### config.mk
export PLATFORM = ihp-sg13g2
export DESIGN_NAME = ledwalker_wb_flat
export DESIGN_NICKNAME = d
export VERILOG_FILES = /design/src/rtl/ledwalker_pkg.sv /design/src/rtl/ledwalker_wb_if.sv /design/src/rtl/ledwalker_step_timer.sv /design/src/rtl/ledwalker_wb.sv /design/src/flat_wrapper.sv
export SDC_FILE = /design/constraint.sdc
export NUM_CORES = 1
export LEC_CHECK = 0
export BUFFER_PORTS_ARGS = -buffer_cell sg13g2_buf_4
export CAP_MARGIN = 10
export CELL_PAD_IN_SITES_DETAIL_PLACEMENT = 1
export CELL_PAD_IN_SITES_GLOBAL_PLACEMENT = 2
export CORE_ASPECT_RATIO = 0.75
export CORE_MARGIN = 24
export CORE_UTILIZATION = 39
export DETAILED_ROUTE_END_ITERATION = 8
export GPL_ROUTABILITY_DRIVEN = 0
export PLACE_DENSITY_LB_ADDON = 0.1
export SLEW_MARGIN = 20
export SYNTH_ARGS = -nofsm -noshare
export SYNTH_HDL_FRONTEND = slang
export SYNTH_SLANG_ARGS = --single-unit
### constraint.sdc
create_clock -name i_clk -period 3.15 [get_ports i_clk]
set_clock_uncertainty 0.1 [all_clocks]
set_input_delay 0.1575 -clock i_clk [delete_from_list [all_inputs] [get_ports i_clk]]
set_output_delay 0.1575 -clock i_clk [all_outputs]
set_load 0.005 [all_outputs]
### src/rtl/ledwalker_pkg.sv
// Shared constants and types for the Wishbone-controlled LED walker.
package ledwalker_pkg;

    localparam int unsigned WB_AW = 2;
    localparam int unsigned WB_DW = 32;

    localparam logic [WB_AW-1:0] ADDR_CTRL   = 2'd0;
    localparam logic [WB_AW-1:0] ADDR_DIV    = 2'd1;
    localparam logic [WB_AW-1:0] ADDR_ABORT  = 2'd2;
    localparam logic [WB_AW-1:0] ADDR_STATUS = 2'd3;

    localparam logic MODE_BOUNCE = 1'b0;
    localparam logic MODE_WRAP   = 1'b1;

    localparam int unsigned PASS_W        = 8;
    localparam int unsigned CTRL_MODE_BIT = 0;
    localparam int unsigned CTRL_PASS_LSB = 8;

    localparam int unsigned STAT_BUSY_BIT = 0;
    localparam int unsigned STAT_PEND_BIT = 1;
    localparam int unsigned STAT_MODE_BIT = 2;
    localparam int unsigned STAT_PASS_LSB = 8;
    localparam int unsigned STAT_POS_LSB  = 16;
    localparam int unsigned STAT_POS_W    = 5;

    // Walk request as written through CTRL
    typedef struct packed {
        logic [PASS_W-1:0] passes;
        logic              mode;
    } walk_req_t;

    typedef enum logic {
        S_IDLE = 1'b0,
        S_RUN  = 1'b1
    } state_t;

endpackage

### src/rtl/ledwalker_wb_if.sv
// Wishbone pipelined slave bus bundle; signal names are from the slave's view.
interface ledwalker_wb_if;
    import ledwalker_pkg::*;

    logic             i_wb_cyc;
    logic             i_wb_stb;
    logic             i_wb_we;
    logic [WB_AW-1:0] i_wb_addr;
    logic [WB_DW-1:0] i_wb_data;
    logic             o_wb_stall;
    logic             o_wb_ack;
    logic [WB_DW-1:0] o_wb_data;

    modport slave (
        input  i_wb_cyc, i_wb_stb, i_wb_we, i_wb_addr, i_wb_data,
        output o_wb_stall, o_wb_ack, o_wb_data
    );

    modport master (
        output i_wb_cyc, i_wb_stb, i_wb_we, i_wb_addr, i_wb_data,
        input  o_wb_stall, o_wb_ack, o_wb_data
    );

endinterface

### src/rtl/ledwalker_step_timer.sv
// Step divider: each position lasts div+1 clocks; div is sampled only at reload.
module ledwalker_step_timer #(
    parameter int unsigned CW = 26
) (
    input  logic          i_clk,
    input  logic          i_reset,
    input  logic          i_run,
    input  logic [CW-1:0] i_div,
    output logic          o_step_c
);

    logic [CW-1:0] r_count;

    // Preload while stopped, reload on every step, otherwise count down
    always_ff @(posedge i_clk or posedge i_reset) begin
        if (i_reset) begin
            r_count <= '0;
        end else if (!i_run || (r_count == '0)) begin
            r_count <= i_div;
        end else begin
            r_count <= r_count - CW'(1);
        end
    end

    assign o_step_c = i_run && (r_count == '0);

endmodule

### src/rtl/ledwalker_wb.sv
// LED walker with Wishbone register file, one-deep request queue and done pulse.
module ledwalker_wb
    import ledwalker_pkg::*;
#(
    parameter int unsigned NLEDS       = 8,
    parameter int unsigned CW          = 26,
    parameter int unsigned DEFAULT_DIV = 49_999_999
) (
    input  logic             i_clk,
    input  logic             i_reset,
    ledwalker_wb_if.slave    io_wb,
    output logic [NLEDS-1:0] o_led,
    output logic             o_busy,
    output logic             o_done
);

    localparam int unsigned PW = $clog2(NLEDS);
    localparam logic [PW-1:0] LAST_POS = PW'(NLEDS - 1);

    state_t            r_state;
    logic [PW-1:0]     r_pos;
    logic              r_dir;
    walk_req_t         r_req;
    logic              r_pend;
    walk_req_t         r_pend_req;
    logic [CW-1:0]     r_div;
    logic [NLEDS-1:0]  r_led;
    logic              r_busy;
    logic              r_done;
    logic              r_ack;
    logic [WB_DW-1:0]  r_rdata;

    state_t            w_state_nxt;
    logic [PW-1:0]     w_pos_nxt;
    logic              w_dir_nxt;
    walk_req_t         w_req_nxt;
    logic              w_pend_nxt;
    walk_req_t         w_pend_req_nxt;
    logic              w_done_nxt;
    logic [NLEDS-1:0]  w_led_nxt;
    logic              w_start;
    walk_req_t         w_start_req;

    logic              w_req;
    logic              w_wr_ctrl;
    logic              w_wr_div;
    logic              w_abort;
    walk_req_t         w_ctrl_req;
    logic              w_step;
    logic              w_pass_end;
    logic [WB_DW-1:0]  w_status;
    logic [WB_DW-1:0]  w_rdata;
    logic              w_unused;

    // Bus decode
    assign w_req     = io_wb.i_wb_cyc && io_wb.i_wb_stb;
    assign w_wr_ctrl = w_req && io_wb.i_wb_we && (io_wb.i_wb_addr == ADDR_CTRL);
    assign w_wr_div  = w_req && io_wb.i_wb_we && (io_wb.i_wb_addr == ADDR_DIV);
    assign w_abort   = w_req && io_wb.i_wb_we && (io_wb.i_wb_addr == ADDR_ABORT);
    assign w_ctrl_req.mode   = io_wb.i_wb_data[CTRL_MODE_BIT];
    assign w_ctrl_req.passes = io_wb.i_wb_data[CTRL_PASS_LSB +: PASS_W];
    assign w_unused  = &{1'b0, io_wb.i_wb_data};

    ledwalker_step_timer #(
        .CW (CW)
    ) u_timer (
        .i_clk    (i_clk),
        .i_reset  (i_reset),
        .i_run    (r_busy),
        .i_div    (r_div),
        .o_step_c (w_step)
    );

    // Last step of a pass: wrap ends at the top, bounce ends back at 0 heading down
    assign w_pass_end = (r_req.mode == MODE_BOUNCE) ? (r_dir && (r_pos == '0))
                                                    : (r_pos == LAST_POS);

    // State register and walk datapath
    always_ff @(posedge i_clk or posedge i_reset) begin
        if (i_reset) begin
            r_state    <= S_IDLE;
            r_pos      <= '0;
            r_dir      <= 1'b0;
            r_req      <= '0;
            r_pend     <= 1'b0;
            r_pend_req <= '0;
            r_led      <= '0;
            r_busy     <= 1'b0;
            r_done     <= 1'b0;
        end else begin
            r_state    <= w_state_nxt;
            r_pos      <= w_pos_nxt;
            r_dir      <= w_dir_nxt;
            r_req      <= w_req_nxt;
            r_pend     <= w_pend_nxt;
            r_pend_req <= w_pend_req_nxt;
            r_led      <= w_led_nxt;
            r_busy     <= (w_state_nxt == S_RUN);
            r_done     <= w_done_nxt;
        end
    end

    // Next-state: start, queue, step, pass wrap, completion and abort
    always_comb begin
        w_state_nxt    = r_state;
        w_pos_nxt      = r_pos;
        w_dir_nxt      = r_dir;
        w_req_nxt      = r_req;
        w_pend_nxt     = r_pend;
        w_pend_req_nxt = r_pend_req;
        w_done_nxt     = 1'b0;
        w_start        = 1'b0;
        w_start_req    = w_ctrl_req;

        case (r_state)
            S_IDLE: begin
                if (w_wr_ctrl) begin
                    w_start = 1'b1;
                end
            end
            S_RUN: begin
                if (w_wr_ctrl) begin
                    w_pend_nxt     = 1'b1;
                    w_pend_req_nxt = w_ctrl_req;
                end
                if (w_abort) begin
                    w_state_nxt      = S_IDLE;
                    w_pos_nxt        = '0;
                    w_dir_nxt        = 1'b0;
                    w_req_nxt.passes = '0;
                    w_pend_nxt       = 1'b0;
                end else if (w_step) begin
                    if (w_pass_end) begin
                        if (r_req.passes == PASS_W'(1)) begin
                            if (w_wr_ctrl) begin
                                w_start    = 1'b1;
                                w_pend_nxt = 1'b0;
                            end else if (r_pend) begin
                                w_start     = 1'b1;
                                w_start_req = r_pend_req;
                                w_pend_nxt  = 1'b0;
                            end else begin
                                w_state_nxt      = S_IDLE;
                                w_pos_nxt        = '0;
                                w_dir_nxt        = 1'b0;
                                w_req_nxt.passes = '0;
                                w_done_nxt       = 1'b1;
                            end
                        end else begin
                            w_pos_nxt = '0;
                            w_dir_nxt = 1'b0;
                            if (r_req.passes != '0) begin
                                w_req_nxt.passes = r_req.passes - PASS_W'(1);
                            end
                        end
                    end else if (r_req.mode == MODE_WRAP) begin
                        w_pos_nxt = r_pos + PW'(1);
                    end else if (!r_dir) begin
                        if (r_pos == LAST_POS) begin
                            w_pos_nxt = r_pos - PW'(1);
                            w_dir_nxt = 1'b1;
                        end else begin
                            w_pos_nxt = r_pos + PW'(1);
                        end
                    end else begin
                        w_pos_nxt = r_pos - PW'(1);
                    end
                end
            end
            default: begin
                w_state_nxt = S_IDLE;
            end
        endcase

        if (w_start) begin
            w_state_nxt = S_RUN;
            w_pos_nxt   = '0;
            w_dir_nxt   = 1'b0;
            w_req_nxt   = w_start_req;
        end

        w_led_nxt = (w_state_nxt == S_RUN) ? (NLEDS'(1) << w_pos_nxt) : '0;
    end

    // Register read mux
    always_comb begin
        w_status = '0;
        w_status[STAT_BUSY_BIT] = r_busy;
        w_status[STAT_PEND_BIT] = r_pend;
        w_status[STAT_MODE_BIT] = r_req.mode;
        w_status[STAT_PASS_LSB +: PASS_W]    = r_req.passes;
        w_status[STAT_POS_LSB +: STAT_POS_W] = STAT_POS_W'(r_pos);

        w_rdata = '0;
        case (io_wb.i_wb_addr)
            ADDR_DIV:    w_rdata = WB_DW'(r_div);
            ADDR_STATUS: w_rdata = w_status;
            default:     w_rdata = '0;
        endcase
    end

    // Bus response and divider register
    always_ff @(posedge i_clk or posedge i_reset) begin
        if (i_reset) begin
            r_ack   <= 1'b0;
            r_rdata <= '0;
            r_div   <= CW'(DEFAULT_DIV);
        end else begin
            r_ack   <= w_req;
            r_rdata <= (w_req && !io_wb.i_wb_we) ? w_rdata : '0;
            if (w_wr_div) begin
                r_div <= io_wb.i_wb_data[CW-1:0];
            end
        end
    end

    assign io_wb.o_wb_stall = 1'b0;
    assign io_wb.o_wb_ack   = r_ack;
    assign io_wb.o_wb_data  = r_rdata;
    assign o_led  = r_led;
    assign o_busy = r_busy;
    assign o_done = r_done;

endmodule

### src/flat_wrapper.sv
// flat-port wrapper written by rule: the top's interface ports become plain ports
module ledwalker_wb_flat import ledwalker_pkg::*;
#(
    parameter int unsigned NLEDS       = 8,
    parameter int unsigned CW          = 26,
    parameter int unsigned DEFAULT_DIV = 49_999_999
)
  (i_clk, i_reset, o_led, o_busy, o_done, io_wb_i_wb_cyc, io_wb_i_wb_stb, io_wb_i_wb_we, io_wb_i_wb_addr, io_wb_i_wb_data, io_wb_o_wb_stall, io_wb_o_wb_ack, io_wb_o_wb_data);
  ledwalker_wb_if io_wb_i ();
  input  logic i_clk;
  input  logic i_reset;
  output logic [NLEDS-1:0] o_led;
  output logic o_busy;
  output logic o_done;
  input wire logic [$bits(io_wb_i.i_wb_cyc)-1:0] io_wb_i_wb_cyc;
  input wire logic [$bits(io_wb_i.i_wb_stb)-1:0] io_wb_i_wb_stb;
  input wire logic [$bits(io_wb_i.i_wb_we)-1:0] io_wb_i_wb_we;
  input wire logic [$bits(io_wb_i.i_wb_addr)-1:0] io_wb_i_wb_addr;
  input wire logic [$bits(io_wb_i.i_wb_data)-1:0] io_wb_i_wb_data;
  output wire logic [$bits(io_wb_i.o_wb_stall)-1:0] io_wb_o_wb_stall;
  output wire logic [$bits(io_wb_i.o_wb_ack)-1:0] io_wb_o_wb_ack;
  output wire logic [$bits(io_wb_i.o_wb_data)-1:0] io_wb_o_wb_data;
  assign io_wb_i.i_wb_cyc = io_wb_i_wb_cyc;
  assign io_wb_i.i_wb_stb = io_wb_i_wb_stb;
  assign io_wb_i.i_wb_we = io_wb_i_wb_we;
  assign io_wb_i.i_wb_addr = io_wb_i_wb_addr;
  assign io_wb_i.i_wb_data = io_wb_i_wb_data;
  assign io_wb_o_wb_stall = io_wb_i.o_wb_stall;
  assign io_wb_o_wb_ack = io_wb_i.o_wb_ack;
  assign io_wb_o_wb_data = io_wb_i.o_wb_data;
  ledwalker_wb #(.NLEDS(NLEDS), .CW(CW), .DEFAULT_DIV(DEFAULT_DIV)) u_core (.i_clk(i_clk), .i_reset(i_reset), .io_wb(io_wb_i), .o_led(o_led), .o_busy(o_busy), .o_done(o_done));
endmodule
# After elaboration in Yosys (flattened, before gate mapping)

Cells that the tools add are included.

Register bits: 118
Input bits: 39
Logic and storage cells: 123

$add $sub $neg: 4
Equality and inequality tests: 10
Shift operators: 1
Mux-type cells: 71
Bitwise operators: 1
Reductions and logical operators: 22

Operators by type and width:

| kind                    | count |
|---|---|
| $mux W8                 | 9 |
| $mux W9                 | 8 |
| $mux W26                | 2 |
| $pmux W26 S2            | 1 |
| $mux W1                 | 39 |
| $mux W3                 | 11 |
| $logic_not A26 Y1       | 1 |
| $sub A26 B1 Y26 const B | 1 |
| $eq A8 B1 Y1 const B    | 1 |
| $logic_and A1 B1 Y1     | 8 |
| $ne A4 B4 Y1 const B    | 2 |
| $reduce_bool A8 Y1      | 1 |
| $shl A1 B3 Y8 const A   | 1 |
| $sub A8 B1 Y8 const B   | 1 |
| $reduce_and A6 Y1       | 1 |
| $reduce_bool A3 Y1      | 2 |
| $ne A5 B4 Y1 const B    | 1 |
| $ne A5 B5 Y1 const B    | 1 |
| $reduce_and A5 Y1       | 1 |
| $eq A2 B2 Y1 const B    | 2 |
| $ne A4 B3 Y1 const B    | 1 |
| $reduce_bool A4 Y1      | 1 |
| $add A3 B1 Y3 const B   | 1 |
| $eq A3 B3 Y1 const B    | 1 |
| 10 further kinds        | 11 |

# Depth between registers and ports, before layout

Gate-level depths: netlist of run 1.

Word-level depth: 12
Depth in mapped cells: 10
Mapped depth without buffers: 7

# Cells and area by module

From an unflattened synthesis of run 1, not the netlist that was laid out.

Cells, all modules: 549
Area total of the unflattened synthesis: 9,635.7 µm²

By module, submodules not included:

| module               | times used | cells an instance | area each (µm²) |
|---|---|---|---|
| ledwalker_wb         | 1          | 395               | 7,083.0 |
| ledwalker_step_timer | 1          | 154               | 2,552.7 |

# Worst setup path before layout of run 1

OpenSTA, ideal clock, no wires.

Path kind: register -> register
Start: register u_core.u_timer.r_count[7]
End: register u_core.r_req[4] in the netlist's numbering
Setup time: 0.124 ns
Arrival time: 1.517 ns
Required time: 2.926 ns
Path slack: 1.408 ns
Stages on the path, launching flop included: 11
Clock period less this slack: 1.742 ns
Path through: dfrbpq_1 -> nor4_1 -> and4_1 -> buf_8 -> and4_1 -> buf_2 -> and4_1 -> buf_2 -> mux2_1 -> a221oi_1 -> o21ai_1

Cells in the longest elaborated chain, start to end: 7
Elaborated cells between the ends (all ways): 16

RTL lines:

| element                                               | line                       | RTL |
|---|---|---|
| from (decl)                                           | ledwalker_step_timer.sv:12 | `logic [CW-1:0] r_count;` |
| from (signal assigned)                                | ledwalker_step_timer.sv:19 | `r_count <= i_div;` |
| from (signal assigned)                                | ledwalker_step_timer.sv:21 | `r_count <= r_count - CW'(1);` |
| $logic_not A26 Y1 *                                   | ledwalker_step_timer.sv:25 | `assign o_step_c = i_run && (r_count == '0);` |
| $logic_and A1 B1 Y1 *                                 | ledwalker_step_timer.sv:25 |  |
| $mux W1                                               | ledwalker_wb.sv:132        | `end else if (w_step) begin` |
| $mux W1                                               | ledwalker_wb.sv:126        | `if (w_abort) begin` |
| $pmux W1 S2                                           | ledwalker_wb.sv:115        | `case (r_state)` |
| $ne A4 B4 Y1 (no source line) (tied with other cells) | -                          |  |
| $reduce_and A6 Y1 (no source line)                    | -                          |  |
| to (signal assigned)                                  | ledwalker_wb.sv:94         | `r_req <= w_req_nxt;` |
| to (decl)                                             | ledwalker_wb.sv:23         | `walk_req_t r_req;` |

Mark *: on every way between the ends. The rest lies on a longest branch, timed or not.
A chain may end at the register's enable or synchronous reset.

# Worst setup path in the final report of run 1

Start: register u_core.u_timer.r_count[0]
End: register u_core.r_req[0] in the netlist's numbering

Cells in the longest elaborated chain, start to end: 5
Elaborated cells between the ends (all ways): 8

RTL lines:

| element                                | line |
|---|---|
| $logic_not A26 Y1 *                    | ledwalker_step_timer.sv:25 |
| $logic_and A1 B1 Y1 *                  | ledwalker_step_timer.sv:25 |
| $mux W1 or $mux W9 (tied branches)     | ledwalker_wb.sv:132 |
| $mux W1 or $mux W9 (tied branches)     | ledwalker_wb.sv:126 |
| $pmux W1 S2 or $mux W9 (tied branches) | ledwalker_wb.sv:115 |

Marks and branches as above.

==> impl_results.md, run 1 <==
* Mean Syn Cell Area at ~17 um2
* Synth area leader: dfrbpq_1
* Clk root buf: buf_8
* Seq/Total Area, Yosys at 56.3%
* Slew headroom at between 80% and 90%
* CTS tree: built
* Crit path kind: reg2reg
* Share of layout cells above drive strength 1 at about 14%
* Worst Max-Slew Pin Slew at around 350 ps
* # Taps at 0
* PD cells at roughly 330 nW/um2
* Area of the multi-input gates at 3770 um2
* Most frequent cells in the layout: dfrbpq_1 (112), buf_4 (69), nor2_1 (68)
* H-tree depth at 4
* Crit. End Element: register
* Die Y at roughly 180 um
* Largest net degree at the start of global routing at 17
* Num CTS Buffers at 17
* # Post-CTS Setup Buffers at 0
* Drt drc at 0
* Final hold slack at ~34 ps
* RSZ-0062 raised after global routing: no
* Status: finished, violations left
* Tot GR Track Use at 6.81%
* Overflow after GRT at 0
* Clock Pin Slew Worst Setup and Hold Paths at roughly 30 ps
* Hold crit path type: in2reg
* CP Launch Type: register
* I/O Pins at between 80 and 90
* DR pass1 iterations at 4
* WL/cell at 31.4 um
* Final Max Tran Viols at 0
* Final setup TNS at 0 ps
* Yosys warns at 1
* Post-route ant nets at 0
* Post-DP HPWL at roughly 17000 um
* Worst endpoint required time at 3230 ps
* Critical Path Fanout Max at 8
* Initial DRC Count at approximately 110
* Filler Cell Count at between 1500 and 2000
* Failing checks: fanout limit
* Synthesized cell area at 9750 um2
* Final Hold Fails at 0
* Worst Slack Setup Final at ~990 ps
* Register area at ~5500 um2
* Via count at ~4200
* Die area at 42600 um2
* NumNets Final at approximately 720
* Worst skew pair latency at 300 ps
* Fmax at 0.464 GHz
* Synth Instances at around 560
* Min cycle time layout at approximately 2200 ps
* Post-synthesis sequential element count at between 100 and 150
* Initial Util at 40.4%
* Pre-CTS setup slack at roughly 960 ps
* First-pass GRT wire length at 33200 um
* Die Wd at 231 um
* Area growth from synthesis to layout at 23.0%
* Synth top area cells: dfrbpq_1 (56%), nor2_1 (5.1%), mux2_1 (4.8%)
* Max_cap viols at 0
* Port Buffers at a little under 70
* Most common cell after layout, fill and taps aside: dfrbpq_1
* VDD IR-drop max at about 7400 uV
* P_leak at 786 nW
* Final setup viols at 0
* Top-area cell type share of the netlist area at between 50% and 60%
* Diodes inserted at 0
* Period utilization at approximately two thirds
* Initial antenna violation count at 0
* Drt total wl at between 20000 and 25000 um
* Vias in the first global route at between 4000 and 5000
* Clock Sink Count at 112
* CTS max path bufs at 2
* Core Rows at 35
* Via-to-Cell Ratio at around 6.2
* Max-fanout violation count at 1
* Worst EP arrival at 2240 ps
* CORE AREA at between 20000 and 25000 um2
* Yosys cell types at 35
[worst max-delay path, cell delays in order, from the launching register on]
cell	delay, ps
dfrbpq_1	210
or4_1	330
nor2_1	170
nand4_1	300
nor4_2	310
or2_1	190
buf_1	220
mux2_1	210
[path summary, 6_finish.rpt]
| path | end | cells past startpoint | slack, ps | startpoint |
|---|---|---|---|---|
| setup / recovery | u_core.r_req[0] | 7 | 990 | u_core.u_timer.r_count[0] |
| hold / removal | u_core.io_wb.o_wb_data[10] | 3 | 30 | io_wb_i_wb_addr[0] |
| setup reg to reg | u_core.r_req[0] | 7 | 990 | u_core.u_timer.r_count[0] |
| hold reg to reg | u_core.io_wb.o_wb_data[19] | 1 | 170 | u_core.r_div[19] |
| max in group asynchronous | u_core.io_wb.o_wb_data[18] | 5 | 2080 | i_reset |
| min in group asynchronous | u_core.io_wb.o_wb_data[3] | 2 | 80 | i_reset |
[cell type report]
cell class	count	share of cell area [%]
flip-flops and latches	112	45.8
clock buffers	17	6.25
multi-input cells	379	31.5
inverters	22	0.999
tie cells	7	0.424
repair buffers	144	15.1
[layer usage]
layer | routed length, um | vias to the layer above | GRT usage [%]
Metal3 | 10700 | 25 | 12.3
Metal4 | 184 | 0 | 0
Metal1 | - | 2228 | -
Metal5 | 0 | - | 0
Metal2 | 10400 | 1981 | 15.2
[stage by stage]
step / cells / power [W] / instance area (um2) / utilization [%]
5_1_grt: 681 / 0.00406 / 12000 / 49.7
6_report: 681 / 0.00391 / 12000 / 49.7
4_1_cts: 681 / 0.00394 / 12000 / 49.7
2_1_floorplan: 563 / 0.00258 / 9790 / -
3_5_place_dp: 635 / 0.00274 / 10800 / 44.6
3_3_place_gp: 635 / 0.00272 / 10800 / 44.6
[flip-flops by register name, indices dropped and copies added (netlist names), 3 cells and up]
name	cells
u_core.io_wb.o_wb_data	26
u_core.r_req	9
u_core.u_timer.r_count	26
u_core.r_pos	3
u_core.o_led	8
u_core.r_pend_req	9
u_core.r_div	26
[synthesized netlist by cell type]
cell	number
dfrbpq_1	112
nor2_1	68
o21ai_1	51
a21oi_1	47
nand2_1	43
buf_1	37
mux2_1	26
inv_1	22
nor3_1	17
nor2b_1	16
and2_1	13
nand3_1	11
xnor2_1	11
a22oi_1	10
or2_1	9
nand2b_1	7
nand4_1	7
nor4_1	7
or3_1	7
nor4_2	5
and4_1	4
a21o_1	3
a221oi_1	3
buf_2	3
or4_1	3
xor2_1	3
and3_1	2
buf_8	2
nand3b_1	2
buf_4	1
nand2_2	1
nand2b_2	1
nor2_2	1
nor2b_2	1
tielo	1
[cell families after synthesis]
group	Yosys count	share of synthesized area (%)
buf+inv	65	4.90
compound gates	114	11.1
other cells	1	0.0745
simple gates	225	20.7
xor+xnor	14	2.09
mux	26	4.84
flops	112	56.3
[what timing repair did]
item	4_1_cts	5_1_grt
gates resized for setup	0	0
hold endpoints to repair	37	0
hold buffers	29	0
[where the power goes]
group	switching [W]	internal (W)	total (W)
combinational	0.000204	0.000193	0.000397
sequential	0.000142	0.00221	0.00235
clock	0.000403	0.000760	0.00116
Note: power is estimated with default switching activity, not from simulation.
==> run 2: changes to the inputs <==
clock period = 2.15 ns   (was 3.15 ns; I/O delays follow)
==> run 2 against run 1 <==
  * The flow still finishes with violations (fanout limit)
  * Global-route usage rose by 0.28 points
  * Via count rose by 2.8%
  * Cell area rose by 1.1%
  * Register-to-register slack got worse by 800 ps
  * Flip-flop and latch count did not move
  * Worst hold slack improved by 28 ps
  * Non-clock buffer count rose by 13
  * Combinational power rose by 51%
  * Clock-buffer cell count did not move
  * Fmax rose by 10%
  * Sequential power rose by 46%
  * Final cell count rose by 1.9%
  * Critical path type unchanged
  * Largest power group unchanged
==> impl_results.md, run 2 (synthesis results as in run 1) <==
* CTS tree: built
* Crit path kind: reg2reg
* Vias in the first global route at 4882 (+3.3%)
* Final setup TNS at 0 ps (unchanged)
* PD cells at 473 nW/um2 (+45%)
* Post-DP HPWL at 17400 um (+4.1%)
* WL/cell at 31.8 um (+1.4%)
* Die area at 42600 um2 (unchanged)
* Period utilization at 91.0% (+23 points)
* Tot GR Track Use at 7.09% (+0.28 points)
* Clock Sink Count at 112 (unchanged)
* Wire length on Metal2 at 11100 um (+5.9%)
* Clk root buf: buf_8
* Area of the multi-input gates at 3770 um2 (unchanged)
* Most common cell after layout, fill and taps aside: dfrbpq_1
* Initial Util at 40.4% (unchanged)
* CP max stage cell: or4_1
* Slew headroom at 83.9% (-2.0 points)
* Initial antenna violation count at 0 (unchanged)
* Critical Path Fanout Max at 8 (unchanged)
* Drt total wl at 22100 um (+3.3%)
* Largest net degree at the start of global routing at 17 (unchanged)
* Worst skew pair latency at 310 ps (about the same)
* Min cycle time layout at 1960 ps (-200 ps)
* Share of layout cells above drive strength 1 at 14.6% (+0.60 points)
* Register area at 5490 um2 (unchanged)
* RSZ-0062 raised after global routing: no
* Final Max Tran Viols at 0 (unchanged)
* Cell Chain, Critical Path: or4_1, nor2_1, and4_1, and4_1, buf_2, mux2_1, a22oi_1, o21ai_1
* CTS max path bufs at 2 (unchanged)
* Failing checks: fanout limit
* Worst EP arrival at 2040 ps (-200 ps)
* Area growth from synthesis to layout at 24.4%
* DR pass1 iterations at 4 (unchanged)
* Hold crit path type: in2reg
* Final Hold Fails at 0 (unchanged)
* P_leak at 788 nW (+0.33%)
* Max_cap viols at 0 (unchanged)
* Crit path max-delay family: simple AND/OR/NAND/NOR gates
* Cts repair resizes at 0 (unchanged)
* CORE AREA at 24100 um2 (unchanged)
* Die Y at 185 um (unchanged)
* Drt drc at 0 (unchanged)
* Die Wd at 231 um (unchanged)
* Diodes inserted at 0 (unchanged)
* Overflow after GRT at 0 (unchanged)
* Fmax at 0.511 GHz (+10%)
* CP most frequent cell: and4_1
* Max-fanout violation count at 1 (unchanged)
* Worst endpoint required time at 2230 ps (-1000 ps)
* Final setup viols at 0 (unchanged)
* H-tree depth at 4 (unchanged)
* Crit. End Element: register
* NumNets Final at 735 (+1.8%)
* First-pass GRT wire length at 34400 um (+3.5%)
* Metal4 wire length at 127 um (-31%)
* Port Buffers at 69 (unchanged)
* Post-route cell area at 12100 um2 (+1.1%)
* Final Util at 50.2% (+0.53 points)
* Final hold slack at 62.3 ps (+27.9 ps)
* I/O Pins at 83 (unchanged)
* Via-to-Cell Ratio at 6.27 (+0.88%)
* VDD IR-drop max at 6310 uV (-15%)
* Crit path largest cell delay at 330 ps (about the same)
* Worst Max-Slew Pin Slew at 403 ps (+49.2 ps)
* Filler Cell Count at 1512 (-3.4%)
* Most frequent cells in the layout: dfrbpq_1 (112), buf_4 (70), nor2_1 (68)
* CP Launch Type: register
* Status: finished, violations left
* # Taps at 0 (unchanged)
* Clock Pin Slew Worst Setup and Hold Paths at 30 ps (about the same)
* Initial DRC Count at 155 (+40%)
* Metal3 WL post-DR at 10900 um (+1.3%)
* Power Total at 0.00574 W (+47%)
* Cell area after placement at 10900 um2 (+0.89%)
* Core Rows at 35 (unchanged)
* Via count at 4353 (+2.8%)
* Num CTS Buffers at 17 (unchanged)
* Post-route ant nets at 0 (unchanged)
* CP Buf/Inv Count at 1 (unchanged)
## run 2: cell type report
| cell class | instances | area share, % |
|---|---|---|
| Clock buffer | 17 | 6.18 |
| Inverter | 22 | 1.00 |
| Multi-Input combinational cell | 379 | 31.1 |
| Sequential cell | 112 | 45.3 |
| Tie cell | 7 | 0.419 |
| Timing Repair Buffer | 157 | 16.0 |
## run 2: path summary, 6_finish.rpt
check	end	depth (start not counted)	slack [ps]	start
worst max-delay path	u_core.r_req[5]	8	190	u_core.u_timer.r_count[0]
worst min-delay path	u_core.r_div[9]	4	60	io_wb_i_wb_addr[1]
worst max register to register	u_core.r_req[5]	8	190	u_core.u_timer.r_count[0]
worst min register to register	u_core.io_wb.o_wb_data[3]	1	160	u_core.r_div[3]
max in group asynchronous	u_core.io_wb.o_wb_data[14]	6	990	i_reset
min in group asynchronous	u_core.r_pend_req[3]	3	360	i_reset
## run 2: power breakdown
group | internal [W] | switching, W | total (W)
registers | 0.00323 | 0.000206 | 0.00344
clock network | 0.00111 | 0.000587 | 0.00170
logic | 0.000288 | 0.000310 | 0.000598
## run 2: through the flow
stage / worst slack [ps] / instances
global route: 59.1 / 694
finish: 194 / 694
floorplan: 408 / 563
detailed placement: 218 / 646
CTS: 167 / 694
global placement: 274 / 646
## run 2: worst min-delay path, delay by kind of cell
kind / cells / cell delay [ps]
buffers and inverters: 1 / 80
muxes: 1 / 100
and+or+nand+nor: 2 / 130
## run 2: routing by layer
layer   share of wire [%]  track usage [%]  up-vias
Metal1                  -                -     2252
Metal2                 50             16.3     2077
Metal3                 49             12.4       24
Metal4               0.58                0        0
Metal5                  0                0        -
## run 2: timing repair
action | in CTS | in global routing
endpoints found under the hold margin | 40 | 0
hold buffers | 31 | 0
setup buffers | 0 | 0
==> run 3: changes to the inputs <==
PLACE_DENSITY = 0.86   (was unset)
PLACE_DENSITY_LB_ADDON = unset   (was 0.1)
==> run 3 against run 2 <==
  * The run still ends with fanout limit unresolved
  * Sequential share of layout area down 0.081 points
  * Power down 0.31%
  * Highest routed layer is now Metal5
  * Critical path depth unchanged
  * Final cell count up 0.29%
  * Setup slack worse by 87 ps
  * Sequential power about the same
  * First-iteration DRC count up 5.2%
  * Via count up 1.2%
  * Worst hold slack worse by 7.0 ps
  * Cell area up 0.18%
==> impl_results.md, run 3 (synthesis results as in run 1) <==
* Status: finished, violations left
* Failing checks: fanout limit
* Worst skew pair latency at 300 ps (about the same)
* PD cells at 471 nW/um2 (-0.49%)
* Area growth from synthesis to layout at 24.6%
* Clk root buf: buf_8
* Worst Slack Setup Final at 107 ps (-87.1 ps)
* Worst EP arrival at 2120 ps (+80 ps)
* Initial Util at 40.4% (unchanged)
* Diodes inserted at 0 (unchanged)
* H-tree depth at 4 (unchanged)
* Worst Max-Slew Pin Slew at 361 ps (-42.0 ps)
* Initial DRC Count at 163 (+5.2%)
* Drt drc at 0 (unchanged)
* NumNets Final at 737 (+0.27%)
* Num CTS Buffers at 17 (unchanged)
* Final setup TNS at 0 ps (unchanged)
* Seq pwr share at 60.0% (about the same)
* Final setup viols at 0 (unchanged)
* Overflow after GRT at 0 (unchanged)
* Post-DP HPWL at 16900 um (-2.5%)
* Max_cap viols at 0 (unchanged)
* Vias in the first global route at 4849 (-0.68%)
* Critical R2R Launch: u_core.u_timer.r_count[7]
* Pre-CTS setup slack at 182 ps (-36.1 ps)
* NetSw at 0.00108 W (-1.7%)
* CTS max path bufs at 2 (unchanged)
* Via-to-Cell Ratio at 6.33 (+0.93%)
* Crit. End Element: register
* CP Launch Type: register
* Min-delay src: io_wb_i_wb_we
* RSZ-0062 raised after global routing: no
* DR pass1 iterations at 4 (unchanged)
* Worst endpoint required time at 2220 ps (about the same)
* # Taps at 0 (unchanged)
* Final Hold Fails at 0 (unchanged)
* Clock Sink Count at 112 (unchanged)
* Net Sw Frac at 18.9% (-0.28 points)
* Core Rows at 35 (unchanged)
* Clock Pin Slew Worst Setup and Hold Paths at 30 ps (about the same)
* I/O Pins at 83 (unchanged)
* CTS tree: built
* Period utilization at 95.0% (+4.1 points)
* Crit. Startpoint: u_core.u_timer.r_count[7]
* Post-route ant nets at 0 (unchanged)
* Internal power at 0.00464 W (about the same)
* Most frequent cells in the layout: dfrbpq_1 (112), buf_4 (70), nor2_1 (68)
* Initial antenna violation count at 0 (unchanged)
* Fmax at 0.490 GHz (-4.3%)
* Min cycle time layout at 2040 ps (+87.1 ps)
* Largest net degree at the start of global routing at 17 (unchanged)
* Die area at 42600 um2 (unchanged)
* Slew headroom at 85.6% (+1.7 points)
* Drt total wl at 21600 um (-2.0%)
* Power Total at 0.00572 W (-0.31%)
* Die Wd at 231 um (unchanged)
* Most common cell after layout, fill and taps aside: dfrbpq_1
* Non-Filler Instances at 696 (+0.29%)
* Share of layout cells above drive strength 1 at 14.7% (+0.10 points)
* Crit path kind: reg2reg
* Comb pwr share at 10.6% (+0.2 points)
* Clk pwr share at 29.4% (-0.3 points)
* CORE AREA at 24100 um2 (unchanged)
* Final Max Tran Viols at 0 (unchanged)
* Tot GR Track Use at 6.88% (-0.21 points)
* First-pass GRT wire length at 33700 um (-2.1%)
* P_leak at 776 nW (-1.5%)
* Port Buffers at 69 (unchanged)
* WL/cell at 31.1 um (-2.3%)
* Die Y at 185 um (unchanged)
* VDD IR-drop max at 5130 uV (-19%)
* Critical Path Fanout Max at 6 (-2)
* Via count at 4406 (+1.2%)
* Hold crit path type: in2reg
* Max-fanout violation count at 1 (unchanged)
* Placed Cells at 644 (-0.31%)
run 3: cell types whose count changed in the layout (fill, tap and decap cells not counted):
cell	delta
dlygate4sd3_1	-1
buf_1	+2
buf_8	+1
run 3: worst paths after layout:
check,to,slack [ps],depth (start not counted)
min in group asynchronous,u_core.r_div[3],350,3
worst min-delay path,u_core.io_wb.o_wb_data[10],60,3
worst max-delay path,u_core.r_req[3],110,8
max in group asynchronous,u_core.r_div[6],960,6
worst min register to register,u_core.io_wb.o_wb_data[19],170,1
worst max register to register,u_core.r_req[3],110,8
run 3: stage by stage:
stage,hold WS (ps),util [%],instance area [um2]
after floorplan,88.9,-,9790
after global placement,162,45.0,10900
after detailed placement,163,45.0,10900
after CTS,15.9,50.2,12100
after global routing,52.6,50.3,12100
final,55.3,50.3,12100
run 3: cell type report:
type                    instances  area, um2
fillers                      1547      12000
flip-flops and latches        112       5490
multi-input cells             379       3770
repair buffers                159       1960
clock buffers                  17        749
inverters                      22        122
tie cells                       7       50.8
run 3: power groups by stage:
stage / clock [W] / sequential, W / combinational, W
2_1_floorplan: 0 / 0.00337 / 0.000397
3_3_place_gp: 0 / 0.00344 / 0.000548
3_5_place_dp: 0 / 0.00346 / 0.000567
4_1_cts: 0.00172 / 0.00343 / 0.000606
5_1_grt: 0.00180 / 0.00346 / 0.000676
6_report: 0.00168 / 0.00343 / 0.000605
run 3: per-layer routing:
metal	wire [um]	vias up	track usage, %
Metal1	-	2252	-
Metal2	11100	2096	16.6
Metal3	10100	56	11.5
Metal4	383	2	0
Metal5	29	-	0
run 3: what timing repair did:
item,in CTS,in global routing
hold buffers,30,0
endpoints found under the hold margin,40,0
endpoints found under the setup margin,0,3
gates resized for setup,0,0
setup buffers,0,5
run 3: critical path: stages, from the launching register on:
cell and delay (ps):
dfrbpq_1 230, nor4_1 240, and4_1 280, and4_1 220, and4_1 270, buf_1 220
mux2_1 210, a21oi_1 100, o21ai_1 70
